==> src/rtl/uart_tx_fifo.sv <==
// uart_tx_fifo: 8N1 UART transmitter fed by a small write FIFO.
// Bit timing uses a 16-tick-per-bit baud divider so it matches the
// 16x-oversampling receiver on the other end of the link.
module uart_tx_fifo #(
  parameter int CLK_FREQ   = 100_000_000,
  parameter int BPS        = 9600,
  parameter int FIFO_DEPTH = 4
) (
  input  logic       clk,
  input  logic       reset,
  input  logic       tx_start,
  input  logic [7:0] tx_data,
  output logic       tx_full,
  output logic       tx_busy,
  output logic       tx,
  output logic       tx_done
);

  localparam int DIVIDER_COUNT = CLK_FREQ / (BPS * 16);
  localparam int AW  = (FIFO_DEPTH > 1) ? $clog2(FIFO_DEPTH) : 1;
  localparam int CW  = AW + 1;
  localparam int BCW = (DIVIDER_COUNT > 1) ? $clog2(DIVIDER_COUNT) : 1;

  typedef enum logic [1:0] {
    IDLE      = 2'd0,
    START_BIT = 2'd1,
    DATA_BITS = 2'd2,
    STOP_BIT  = 2'd3
  } state_t;

  state_t           state_q, state_d;
  logic [7:0]       fifo_mem_q [FIFO_DEPTH];
  logic [AW-1:0]    wr_ptr_q, wr_ptr_d;
  logic [AW-1:0]    rd_ptr_q, rd_ptr_d;
  logic [CW-1:0]    count_q, count_d;
  logic             full_q, full_d;
  logic [BCW-1:0]   baud_cnt_q, baud_cnt_d;
  logic [3:0]       tick_cnt_q, tick_cnt_d;
  logic [2:0]       bit_cnt_q, bit_cnt_d;
  logic [7:0]       shift_q, shift_d;
  logic             tx_q, tx_d;
  logic             done_q, done_d;

  logic             push;
  logic             pop;
  logic             baud_tick;
  logic             last_tick;

  // FIFO bookkeeping: a push is only honoured against the registered full
  // flag, so a pop in the same cycle never frees room for it.
  always_comb begin
    push     = tx_start & ~full_q;
    pop      = (state_q == IDLE) && (count_q != '0);
    wr_ptr_d = push ? wr_ptr_q + AW'(1) : wr_ptr_q;
    rd_ptr_d = pop  ? rd_ptr_q + AW'(1) : rd_ptr_q;
    count_d  = count_q;
    if (push && !pop) begin
      count_d = count_q + CW'(1);
    end else if (pop && !push) begin
      count_d = count_q - CW'(1);
    end
    full_d   = (count_d == CW'(FIFO_DEPTH));
  end

  // Baud divider restarts on the pop cycle so the start bit gets a full period.
  always_comb begin
    baud_tick  = (baud_cnt_q == BCW'(DIVIDER_COUNT - 1));
    last_tick  = baud_tick && (tick_cnt_q == 4'd15);
    baud_cnt_d = baud_cnt_q + BCW'(1);
    if (pop || baud_tick) begin
      baud_cnt_d = '0;
    end
  end

  // Next-state and frame datapath for the serialiser FSM.
  always_comb begin
    state_d    = state_q;
    shift_d    = shift_q;
    tx_d       = tx_q;
    done_d     = 1'b0;
    tick_cnt_d = tick_cnt_q;
    bit_cnt_d  = bit_cnt_q;
    if (state_q != IDLE && baud_tick) begin
      tick_cnt_d = tick_cnt_q + 4'd1;
    end
    case (state_q)
      IDLE: begin
        tx_d = 1'b1;
        if (pop) begin
          shift_d    = fifo_mem_q[rd_ptr_q];
          tx_d       = 1'b0;
          tick_cnt_d = '0;
          bit_cnt_d  = '0;
          state_d    = START_BIT;
        end
      end
      START_BIT: begin
        if (last_tick) begin
          tx_d      = shift_q[0];
          bit_cnt_d = '0;
          state_d   = DATA_BITS;
        end
      end
      DATA_BITS: begin
        if (last_tick) begin
          if (bit_cnt_q == 3'd7) begin
            tx_d    = 1'b1;
            state_d = STOP_BIT;
          end else begin
            shift_d   = {1'b0, shift_q[7:1]};
            tx_d      = shift_q[1];
            bit_cnt_d = bit_cnt_q + 3'd1;
          end
        end
      end
      STOP_BIT: begin
        if (last_tick) begin
          done_d  = 1'b1;
          state_d = IDLE;
        end
      end
      default: state_d = IDLE;
    endcase
  end

  // State register plus all control registers; reset aborts any frame.
  always_ff @(posedge clk) begin
    if (reset) begin
      state_q    <= IDLE;
      wr_ptr_q   <= '0;
      rd_ptr_q   <= '0;
      count_q    <= '0;
      full_q     <= 1'b0;
      baud_cnt_q <= '0;
      tick_cnt_q <= '0;
      bit_cnt_q  <= '0;
      shift_q    <= '0;
      tx_q       <= 1'b1;
      done_q     <= 1'b0;
    end else begin
      state_q    <= state_d;
      wr_ptr_q   <= wr_ptr_d;
      rd_ptr_q   <= rd_ptr_d;
      count_q    <= count_d;
      full_q     <= full_d;
      baud_cnt_q <= baud_cnt_d;
      tick_cnt_q <= tick_cnt_d;
      bit_cnt_q  <= bit_cnt_d;
      shift_q    <= shift_d;
      tx_q       <= tx_d;
      done_q     <= done_d;
    end
  end

  // FIFO storage needs no reset; the pointers define what is valid.
  always_ff @(posedge clk) begin
    if (!reset && push) begin
      fifo_mem_q[wr_ptr_q] <= tx_data;
    end
  end

  // Outputs come straight from registers; busy covers queued bytes too.
  always_comb begin
    tx      = tx_q;
    tx_done = done_q;
    tx_full = full_q;
    tx_busy = (state_q != IDLE) || (count_q != '0);
  end

endmodule
==> config.mk <==
export PLATFORM = asap7
export DESIGN_NAME = uart_tx_fifo
export DESIGN_NICKNAME = d
export VERILOG_FILES = /design/src/rtl/uart_tx_fifo.sv
export SDC_FILE = /design/constraint.sdc
export NUM_CORES = 1
export LEC_CHECK = 0
export ABC_AREA = 1
export BUFFER_PORTS_ARGS = -buffer_cell BUFx2_ASAP7_75t_R
export CORE_MARGIN = 1.2
export CORE_UTILIZATION = 55
export CORNER = BC
export CTS_CLUSTER_DIAMETER = 10
export DETAILED_ROUTE_END_ITERATION = 7
export PLACE_DENSITY = 0.84
export SLEW_MARGIN = 20
export SYNTH_ARGS = -nofsm -noshare
export SYNTH_HDL_FRONTEND = slang
export SYNTH_SLANG_ARGS = --single-unit
==> constraint.sdc <==
# times in ps, capacitances in fF
create_clock -name clk -period 210 [get_ports clk]
set_input_delay 52.5 -clock clk [delete_from_list [all_inputs] [get_ports clk]]
set_output_delay 52.5 -clock clk [all_outputs]
set_load 2 [all_outputs]
[Word level (Yosys, flattened, before mapping)]
Memory sizes are Yosys's and may differ from the RTL's. A register that Yosys moved wholly into a read port is not among the register bits.
Index checks and enable logic that the tools add are counted.
W data, S select, Z words.
Cells by class
  add/sub/neg operators: 7
  equality and inequality tests: 13
  mux-type cells: 30
  bitwise logic cells: 3
  reduce and logical (&&, ||, !) cells: 22
Operator list (number)
  $mux W8: 3
  $mux W3: 6
  $pmux W8 S2: 1
  $mux W2: 7
  $mux W4: 3
  $ne A2 B2 Y1 const B: 6
  $add A10 B1 Y10 const B: 1
  $eq A10 B10 Y1 const B: 1
  $reduce_and A5 Y1: 2
  $pmux W3 S3: 1
  $pmux W2 S4: 1
  $mux W1: 7
  $add A3 B1 Y3 const B: 2
  $eq A3 B3 Y1 const B: 2
  $logic_and A1 B1 Y1: 6
  $reduce_bool A3 Y1: 2
  $add A2 B1 Y2 const B: 2
  $add A4 B1 Y4 const B: 1
  $eq A2 B2 Y1 const B: 2
  $eq A4 B4 Y1 const B: 1
  $reduce_and A4 Y1: 1
  $reduce_bool A2 Y1: 2
  $reduce_or A2 Y1: 2
  $logic_not A1 Y1: 3
  other kinds (8): 10
Storage, ports and cells
  bits in registers: 37
  bits in writable memories: 32
  input bits: 11
  output and inout bits: 4
  logic and storage cells: 87
  memories: 1
Memories
  fifo_mem_q: depth 4, bits a word 8, rd ports 1, clocked after memory_dff 1, wr ports 1, line 32  | logic [7:0] fifo_mem_q [FIFO_DEPTH];

[Depth between registers and ports, before layout]
Gate-level depths: netlist of run 1.
  depth after elaboration: 7
  depth in mapped cells: 10

[Worst setup path after synthesis of run 1]
Ideal clock, no wire load.
  path type: register to register
  start: register state_q[0]
  end: register shift_q[0]
  library setup time: 14.2 ps
  arrival time: 175.2 ps
  required time: 195.8 ps
  setup slack: 20.6 ps
  stages on the path, launching flop included: 10
  buffers on the path: 1
  period minus slack after synthesis: 189.4 ps
  cells stage by stage: DFFHQNx1 -> BUFx6f -> INVx4 -> NOR2x2 -> INVx5 -> NOR2x2 -> NOR2x2 -> AOI21x1 -> NAND2x1 -> AOI21x1
Between the ends
  cells in the longest elaborated chain, start to end: 4
Ends and longest elaborated chain
  start, declared: line 31  | state_t state_q, state_d;
  start signal, assigned: line 141  | state_q <= state_d;
  $logic_not A2 Y1: line 53, 86
  $logic_and A1 B1 Y1: line 53  | pop = (state_q == IDLE) && (count_q != '0);
  $ne A2 B2 Y1 (no line)
  $reduce_and A4 Y1 (no line)
  end signal, assigned: line 149  | shift_q <= shift_d;
  end, declared: line 40  | logic [7:0] shift_q, shift_d;
Several ways; a longest one is shown, not always the timed one.
A chain may end at the register's enable or synchronous reset.

[Final worst setup path of run 1]
  start: register count_q[1]
  end: output port tx_busy
Between the ends
  cells in the longest elaborated chain, start to end: 2
Ends and longest elaborated chain
  start, declared: line 35  | logic [CW-1:0] count_q, count_d;
  start signal, assigned: line 144  | count_q <= count_d;
  $reduce_bool A3 Y1: line 167  | tx_busy = (state_q != IDLE) || (count_q != '0);
  $logic_or A1 B1 Y1: line 167
  end, declared: line 14  | output logic tx_busy,
No other way between the ends.

==> impl_metrics.tcl, run 1 <==
set metrics [dict create \
    detail_route.first_pass.iterations 3 \
    min_period_over_period_pct 105 \
    drive_gt1_share_pct 23.1 \
    critical_path_peak_fanout 2 \
    cts.reportedPaths.clkPinSlew_ps 35 \
    first_global_vias 3489 \
    slew_at_the_pin_closest_to_its_max_slew_limit_ps 66.5 \
    io_buffer_count 14 \
    rsz0062_at_grt "yes" \
    maxSlewHeadroom_pct 79.2 \
    remaining_drc_errors 0 \
    postSynthAreaPerCell_um2 0.127 \
    clk_root_buffer_cell "BUFx2" \
    sequential_to_total_area_share_from_yosys_stat_pct 37.3 \
    drt_iter0_markers 68 \
    floorplan.rows 36 \
    run_status "complete, but fails checks" \
    yosysTopAreaCell "DFFHQNx1" \
    violations "setup timing" \
    postRouteAntennaNets 0 \
    syn_warnings 1 \
    initial_core_utilization_pct 57.2 \
    post_synthesis_compound_gate_area_fraction_pct 22.1 \
    max_freq_ghz 4.55 \
    cts_tree "done" \
    worst_path_largest_cell_delay_ps 43 \
    die-height_um 12.5 \
    grt_max_degree 19 \
    yosys-top-cells-area "DFFHQNx1, NOR2x1, NAND2x1" \
    post_cts_hold_buffer_count 0 \
    final-setup-viol-count 1 \
    total_number_of_vias 3497 \
    wirelength_um 875 \
    synthDominantCellAreaShare_pct 37.3 \
    synth_simple_gate_area_share_pct 31.4 \
    detailed_place.area_um2 59.4 \
    drv_slew 0 \
    min-delay-path-class "in -> reg" \
    areaGrowthSynthToFinish_pct 13.4 \
    grt_usage_pct 7.51 \
    post_route_cell_area_um2 63.0 \
    wire_per_inst_um 1.57 \
    final-hold-violation-count 0 \
    routed_via_density 6.29 \
    dpl.hpwl_um 650 \
    dominant_combinational_cell_family_by_area_after_synthesis "simple AND/OR/NAND/NOR gates" \
    overflow 0 \
    total_power_mw 2.26 \
    critical-path-slowest-cell "DFFHQNx1" \
    synthesis.area_um2 55.6 \
    layout_min_cycle_time_ps 220 \
    htree_levels 3 \
    clock-sinks 71 \
    timing.critical_path.from_type "flop" \
    critical_path_arrival_ps 167 \
    finalNetCount 490 \
    cellLeakagePower_nw 38.2 \
    endpoint_kind "primary output" \
    n_antenna_cell 0 \
    post_synthesis_net_count 449 \
    post_synth_xor_area_fraction_pct 2.60 \
    syn_inst 438 \
    m3_wirelength_um 424 \
    route.layer.m2.wl_um 362 \
    dieArea_um2 155 \
    worst-setup-path-type "reg -> out" \
    die_w_um 12.5 \
    floorplan.io_pins 15 \
    gp_routability_congestion 0.571 \
    core_region_area_um2 97.1 \
    r2r_setup_slk_ps 10 \
    tritoncts.num_buffers 9 \
    route.m4.wl_um 67 \
    path_cells "BUFx3 -> AND2x4 -> NAND2x2 -> NOR2x1 -> INVx2 -> BUFx3" \
    power-per-cell-area_mw_per_mm2 35800 \
    cap_viol_max_count 0 \
    clk_latency_ps 51 \
    top_signal_layer_used "M5" \
    yosys.cell_types.count 27 \
    path_common_cell "BUFx3" \
    final_critical_path_setup_slack_ps -9.79 \
    synthAdderAreaFrac_pct 0 \
    ys_ff_latch 71 \
    critPathRequiredTime_ps 158 \
    clock_tree.buffer_depth 2 \
    worst_ir_drop_vdd_uv 9750 \
    fin_skew_ps 5.33 \
    grt_pass1_wl_um 1510 \
]
through the flow:
step / worst slack (ps) / util, % / std cells / hold WS, ps / TNS (ps)
floorplan: 20.6 / - / 438 / 43.6 / 0
global placement: 15.8 / 61.2 / 529 / 42.9 / 0
detailed placement: 13.0 / 61.2 / 529 / 43.3 / 0
CTS: -9.50 / 64.5 / 552 / 15.2 / -9.50
global route: -16.5 / 64.9 / 556 / 12.5 / -16.5
finish: -9.79 / 64.9 / 556 / 15.1 / -9.79
worst paths after layout:
path,start,end,cells after the start
setup / recovery,count_q[1],tx_busy,6
hold / removal,tx_data[3],fifo_mem_q[1][3],2
setup reg to reg,baud_cnt_q[3],tick_cnt_q[0],8
hold reg to reg,tx,tx,3
power breakdown:
group	internal (mW)	switching (mW)	leakage, nW
sequential	0.756	0.0900	11.2
combinational	0.473	0.555	25.6
clock	0.152	0.230	1.42
total	1.38	0.875	38.2
cells in the final DEF (no fill, tap or decap):
master / n
BUFx3: 34
AOI22x1: 1
AO21x1: 40
CKINVDCx5p33: 1
NOR2x1: 75
OR2x2: 1
CKINVDCx6p67: 2
XOR2x2: 5
XNOR2x2: 4
AND2x2: 21
BUFx6f: 3
AOI21x1: 18
AND2x4: 2
BUFx24: 1
NAND2x1: 53
NAND3x1: 8
NOR3x1: 6
NOR2x2: 3
DFFHQNx1: 71
INVx2: 2
OAI21x1: 28
OA21x2: 4
INVx4: 1
AND3x1: 14
AND4x1: 1
BUFx2: 22
AO31x2: 1
AOI211x1: 15
INVx1: 42
INVx5: 4
NAND2x2: 1
area by class of cell:
class	count	area, um^2
Fill cell	488	34.1
Multi-Input combinational cell	301	31.3
Sequential cell	71	20.7
Timing Repair Buffer	50	4.36
Inverter	46	2.14
Tap cell	72	2.10
Clock inverter	6	1.33
Clock buffer	10	1.09
synthesized netlist by cell type:
cell type  instances
AND2x2            22
AND2x4             1
AND3x1            14
AND4x1             1
AO21x1            40
AO31x2             1
AOI211x1          15
AOI21x1           18
AOI22x1            1
BUFx2             17
BUFx3              2
BUFx6f             1
DFFHQNx1          71
INVx1             43
INVx2              1
INVx4              1
INVx5              1
NAND2x1           54
NAND3x1            8
NOR2x1            75
NOR2x2             3
NOR3x1             6
OA21x2             4
OAI21x1           28
OR2x2              1
XNOR2x2            4
XOR2x2             5
timing repair:
| item | 4_1_cts | 5_1_grt |
|---|---|---|
| endpoints found under the setup margin | 1 | 11 |
| gates resized for setup | 4 | 0 |
| setup buffers | 7 | 4 |
| cloned | 0 | 0 |
| pin swaps | 2 | 2 |
| endpoints found under the hold margin | 0 | 0 |
kinds of logic after synthesis:
logic type | after synthesis
compound gates | 107
buf+inv | 66
simple gates | 185
flops | 71
xor+xnor | 9
per-layer routing:
metal / vias up / track usage (%)
M2: 1866 / 17.6
M6: 0 / 0
M3: 124 / 14.5
M4: 20 / 2.31
M1: 1487 / -
M5: 0 / 2.13
M7: - / 0
state kept, by name, indices dropped and copies added, names as in the netlist, named ones only:
name	count
baud_cnt_q	10
bit_cnt_q	3
count_q	3
fifo_mem_q	32
rd_ptr_q	2
shift_q	8
state_q	2
tick_cnt_q	4
tx	1
tx_done	1
tx_full	1
wr_ptr_q	2
worst max-delay path: cells and delay by family (launching register included):
family        cells  cell delay [ps]
flops             1               43
buf+inv           3               40
simple gates      3               34
Note: power is estimated with default switching activity, not from simulation.
==> inputs of run 2 (changes only) <==
--- a/config.mk
+++ b/config.mk
@@ -5,7 +5,6 @@
 export SDC_FILE = /design/constraint.sdc
 export NUM_CORES = 1
 export LEC_CHECK = 0
-export ABC_AREA = 1
 export BUFFER_PORTS_ARGS = -buffer_cell BUFx2_ASAP7_75t_R
 export CORE_MARGIN = 1.2
 export CORE_UTILIZATION = 55
==> constraint.sdc (replaced) <==
# times in ps, capacitances in fF
create_clock -name clk -period 210 [get_ports clk]
set_input_delay 21 -clock clk [delete_from_list [all_inputs] [get_ports clk]]
set_output_delay 21 -clock clk [all_outputs]
set_load 2 [all_outputs]
==> run 2 against run 1 <==
The run now ends clean. Synthesized cell count decreased by 13%. Flip-flop and latch count unchanged. Final cell count is 10% lower. Area after synthesis decreased by 12%. Register-to-register slack worse by 3 ps. Worst hold slack lost 11 ps. Via count shrank 2.9%. Maximum frequency rose by 7.5%. Critical endpoint unchanged. Largest power group is now sequential cells.
==> impl_metrics.tcl, run 2 <==
set metrics [dict create \
    worst-setup-path-type "reg -> out" \
    ys_dominant_reg_cell "DFFHQNx1" \
    numPlacedInstances 464 \
    yosys-top-cells-count "DFFHQNx1, NAND2x1, AO21x1" \
    areaGrowthSynthToFinish_pct 14.9 \
    final-setup-viol-count 0 \
    postSynthAreaPerCell_um2 0.129 \
    dpl.hpwl_um 542 \
    floorplan.rows 34 \
    syn_inst 381 \
    synthesis.area_um2 49.1 \
    io_buffer_count 14 \
    rsz0062_at_grt "yes" \
    synthDominantCellAreaShare_pct 42.1 \
    wire_per_inst_um 1.59 \
    power-per-cell-area_mw_per_mm2 35100 \
    post_synthesis_net_count 392 \
    cap_viol_max_count 0 \
    sequential_to_total_area_share_from_yosys_stat_pct 42.1 \
    clock_tree.buffer_depth 2 \
    syn_warnings 1 \
    detailed_place.area_um2 52.5 \
    floorplan.io_pins 15 \
    layout.cells.most_common_list "DFFHQNx1, BUFx2, NAND2x1" \
    total_number_of_vias 3395 \
    final-hold-violation-count 0 \
    layout_min_cycle_time_ps 204 \
    top_signal_layer_used "M5" \
    yosysMostFrequentCell "DFFHQNx1" \
    run_status "finished clean" \
    critical_path_peak_fanout 9 \
    routed_via_density 6.79 \
    number_of_flip_flops_in_the_largest_register 32 \
    final_cell_count_no_fill 500 \
    dieArea_um2 140 \
    grt_pass1_wl_um 1360 \
    synthAdderAreaFrac_pct 0 \
    cts_tree "done" \
    yosys.cell_types.count 30 \
    gp_routability_congestion 0.547 \
    fin_skew_ps 4.69 \
    r2r_setup_slk_ps 7 \
    finalNetCount 438 \
    route.m4.wl_um 59 \
    clock-sinks 71 \
    cellLeakagePower_nw 36.0 \
    first_global_vias 3204 \
    n_antenna_cell 0 \
    route.layer.m2.wl_um 312 \
    clk_root_buffer_cell "BUFx2" \
    ys_ff_latch 71 \
    tritoncts.num_buffers 9 \
    postRouteAntennaNets 0 \
    die_w_um 11.9 \
    drive_gt1_share_pct 35.4 \
    filler_cell_count 420 \
    initial_core_utilization_pct 57.0 \
    yosys-top-cells-area "DFFHQNx1, NAND2x1, AO21x1" \
    max_freq_ghz 4.89 \
    grt_usage_pct 7.37 \
    async_flop_share_pct 0 \
    die-height_um 11.9 \
    clk_latency_ps 49 \
    finalCoreUtilization_pct 65.5 \
    min_period_over_period_pct 97.3 \
    post_route_cell_area_um2 56.5 \
    maxSlewHeadroom_pct 79.3 \
    wirelength_um 794 \
    endpoint_kind "primary output" \
    layout_commonest_cell "DFFHQNx1" \
    post_synth_xor_area_fraction_pct 3.26 \
    overflow 0 \
    critical_path_arrival_ps 183 \
    grt_max_degree 18 \
    largestRegisters "fifo_mem_q x32, baud_cnt_q x10, shift_q x8" \
    remaining_drc_errors 0 \
    detail_route.first_pass.iterations 4 \
    regMostFlops "fifo_mem_q" \
    drt_iter0_markers 81 \
    m3_wirelength_um 398 \
    post_synthesis_compound_gate_area_fraction_pct 19.1 \
    min-delay-path-class "in -> reg" \
    slew_at_the_pin_closest_to_its_max_slew_limit_ps 66.3 \
    drv_slew 0 \
    htree_levels 3 \
    timing.critical_path.from_type "flop" \
    critPathRequiredTime_ps 189 \
    worst_ir_drop_vdd_uv 11900 \
    cts.reportedPaths.clkPinSlew_ps 32 \
    dominant_combinational_cell_family_by_area_after_synthesis "simple AND/OR/NAND/NOR gates" \
    synth_simple_gate_area_share_pct 29.0 \
    yosysTopAreaCell "DFFHQNx1" \
    core_region_area_um2 86.3 \
]
-- run 2: cell types whose count changed after synthesis, moves of 7 or more --
cell	previous run	this run
OA21x2	4	22
OR3x1	0	24
AND2x2	22	15
INVx1	43	32
NAND2x1	54	39
OR2x2	1	10
AOI211x1	15	2
OA211x2	0	15
NAND3x1	8	0
NOR2x1	75	25
AOI21x1	18	2
AND4x1	1	10
OAI21x1	28	11
-- run 2: path summary, 6_finish.rpt --
check	cells past startpoint	end	start
worst min register to register	1	bit_cnt_q[2]	bit_cnt_q[2]
worst max register to register	5	bit_cnt_q[2]	tick_cnt_q[1]
worst max-delay path	4	tx_busy	state_q[1]
worst min-delay path	5	fifo_mem_q[0][7]	tx_data[7]
-- run 2: critical path: stages, from the launching register on --
cell	delay (ps)
DFFHQNx2	58
AND5x2	34
INVx1	9
BUFx3	15
BUFx2	15
-- run 2: area by class of cell --
type	count	area, um^2	share of cell area [%]
clock buffer	11	1.53	2.71
inverter	32	1.40	2.48
tap	68	1.98	3.51
clock inverter	5	0.729	1.29
sequential	71	20.7	36.7
timing repair buffer	58	4.68	8.29
multi-input combinational	255	25.4	45.0
-- run 2: repair_timing --
action	CTS	global route
gates resized for setup	2	1
hold endpoints to repair	36	0
pin swaps	0	1
hold buffers	17	0
setup buffers	1	2
setup endpoints to repair	1	2
-- run 2: power breakdown --
| group | internal, mW | total [mW] | switching (mW) | leakage (nW) |
|---|---|---|---|---|
| sequential | 0.727 | 0.823 | 0.0958 | 11.1 |
| combinational | 0.414 | 0.740 | 0.326 | 23.2 |
| clock | 0.205 | 0.419 | 0.214 | 1.71 |
-- run 2: through the flow --
stage                     hold WS [ps]  setup WS (ps)  TNS [ps]  total power, mW
after detailed placement          40.6           9.19         0             1.56
after global placement            40.5           11.7         0             1.55
after global routing             0.980          -1.97     -1.97             2.04
final                             3.82           5.64         0             1.98
after floorplan                   24.6           9.39         0             1.45
after CTS                         2.44          0.971         0             1.97
-- run 2: routing by layer --
layer | up-vias | global-route usage, %
M4 | 23 | 2.46
M1 | 1389 | -
M3 | 154 | 14.8
M5 | 0 | 2.48
M6 | 0 | 0
M2 | 1829 | 16.2
M7 | - | 0
-- run 2: logic make-up (layout without fill, tap and decap cells) --
| logic type | count (synthesis) | count (layout) |
|---|---|---|
| DFF | 71 | 71 |
| AOI/OAI and AO/OA | 89 | 89 |
| and+or+nand+nor | 156 | 156 |
| buffers and inverters | 55 | 106 |
| xor gates and xnor gates | 10 | 10 |
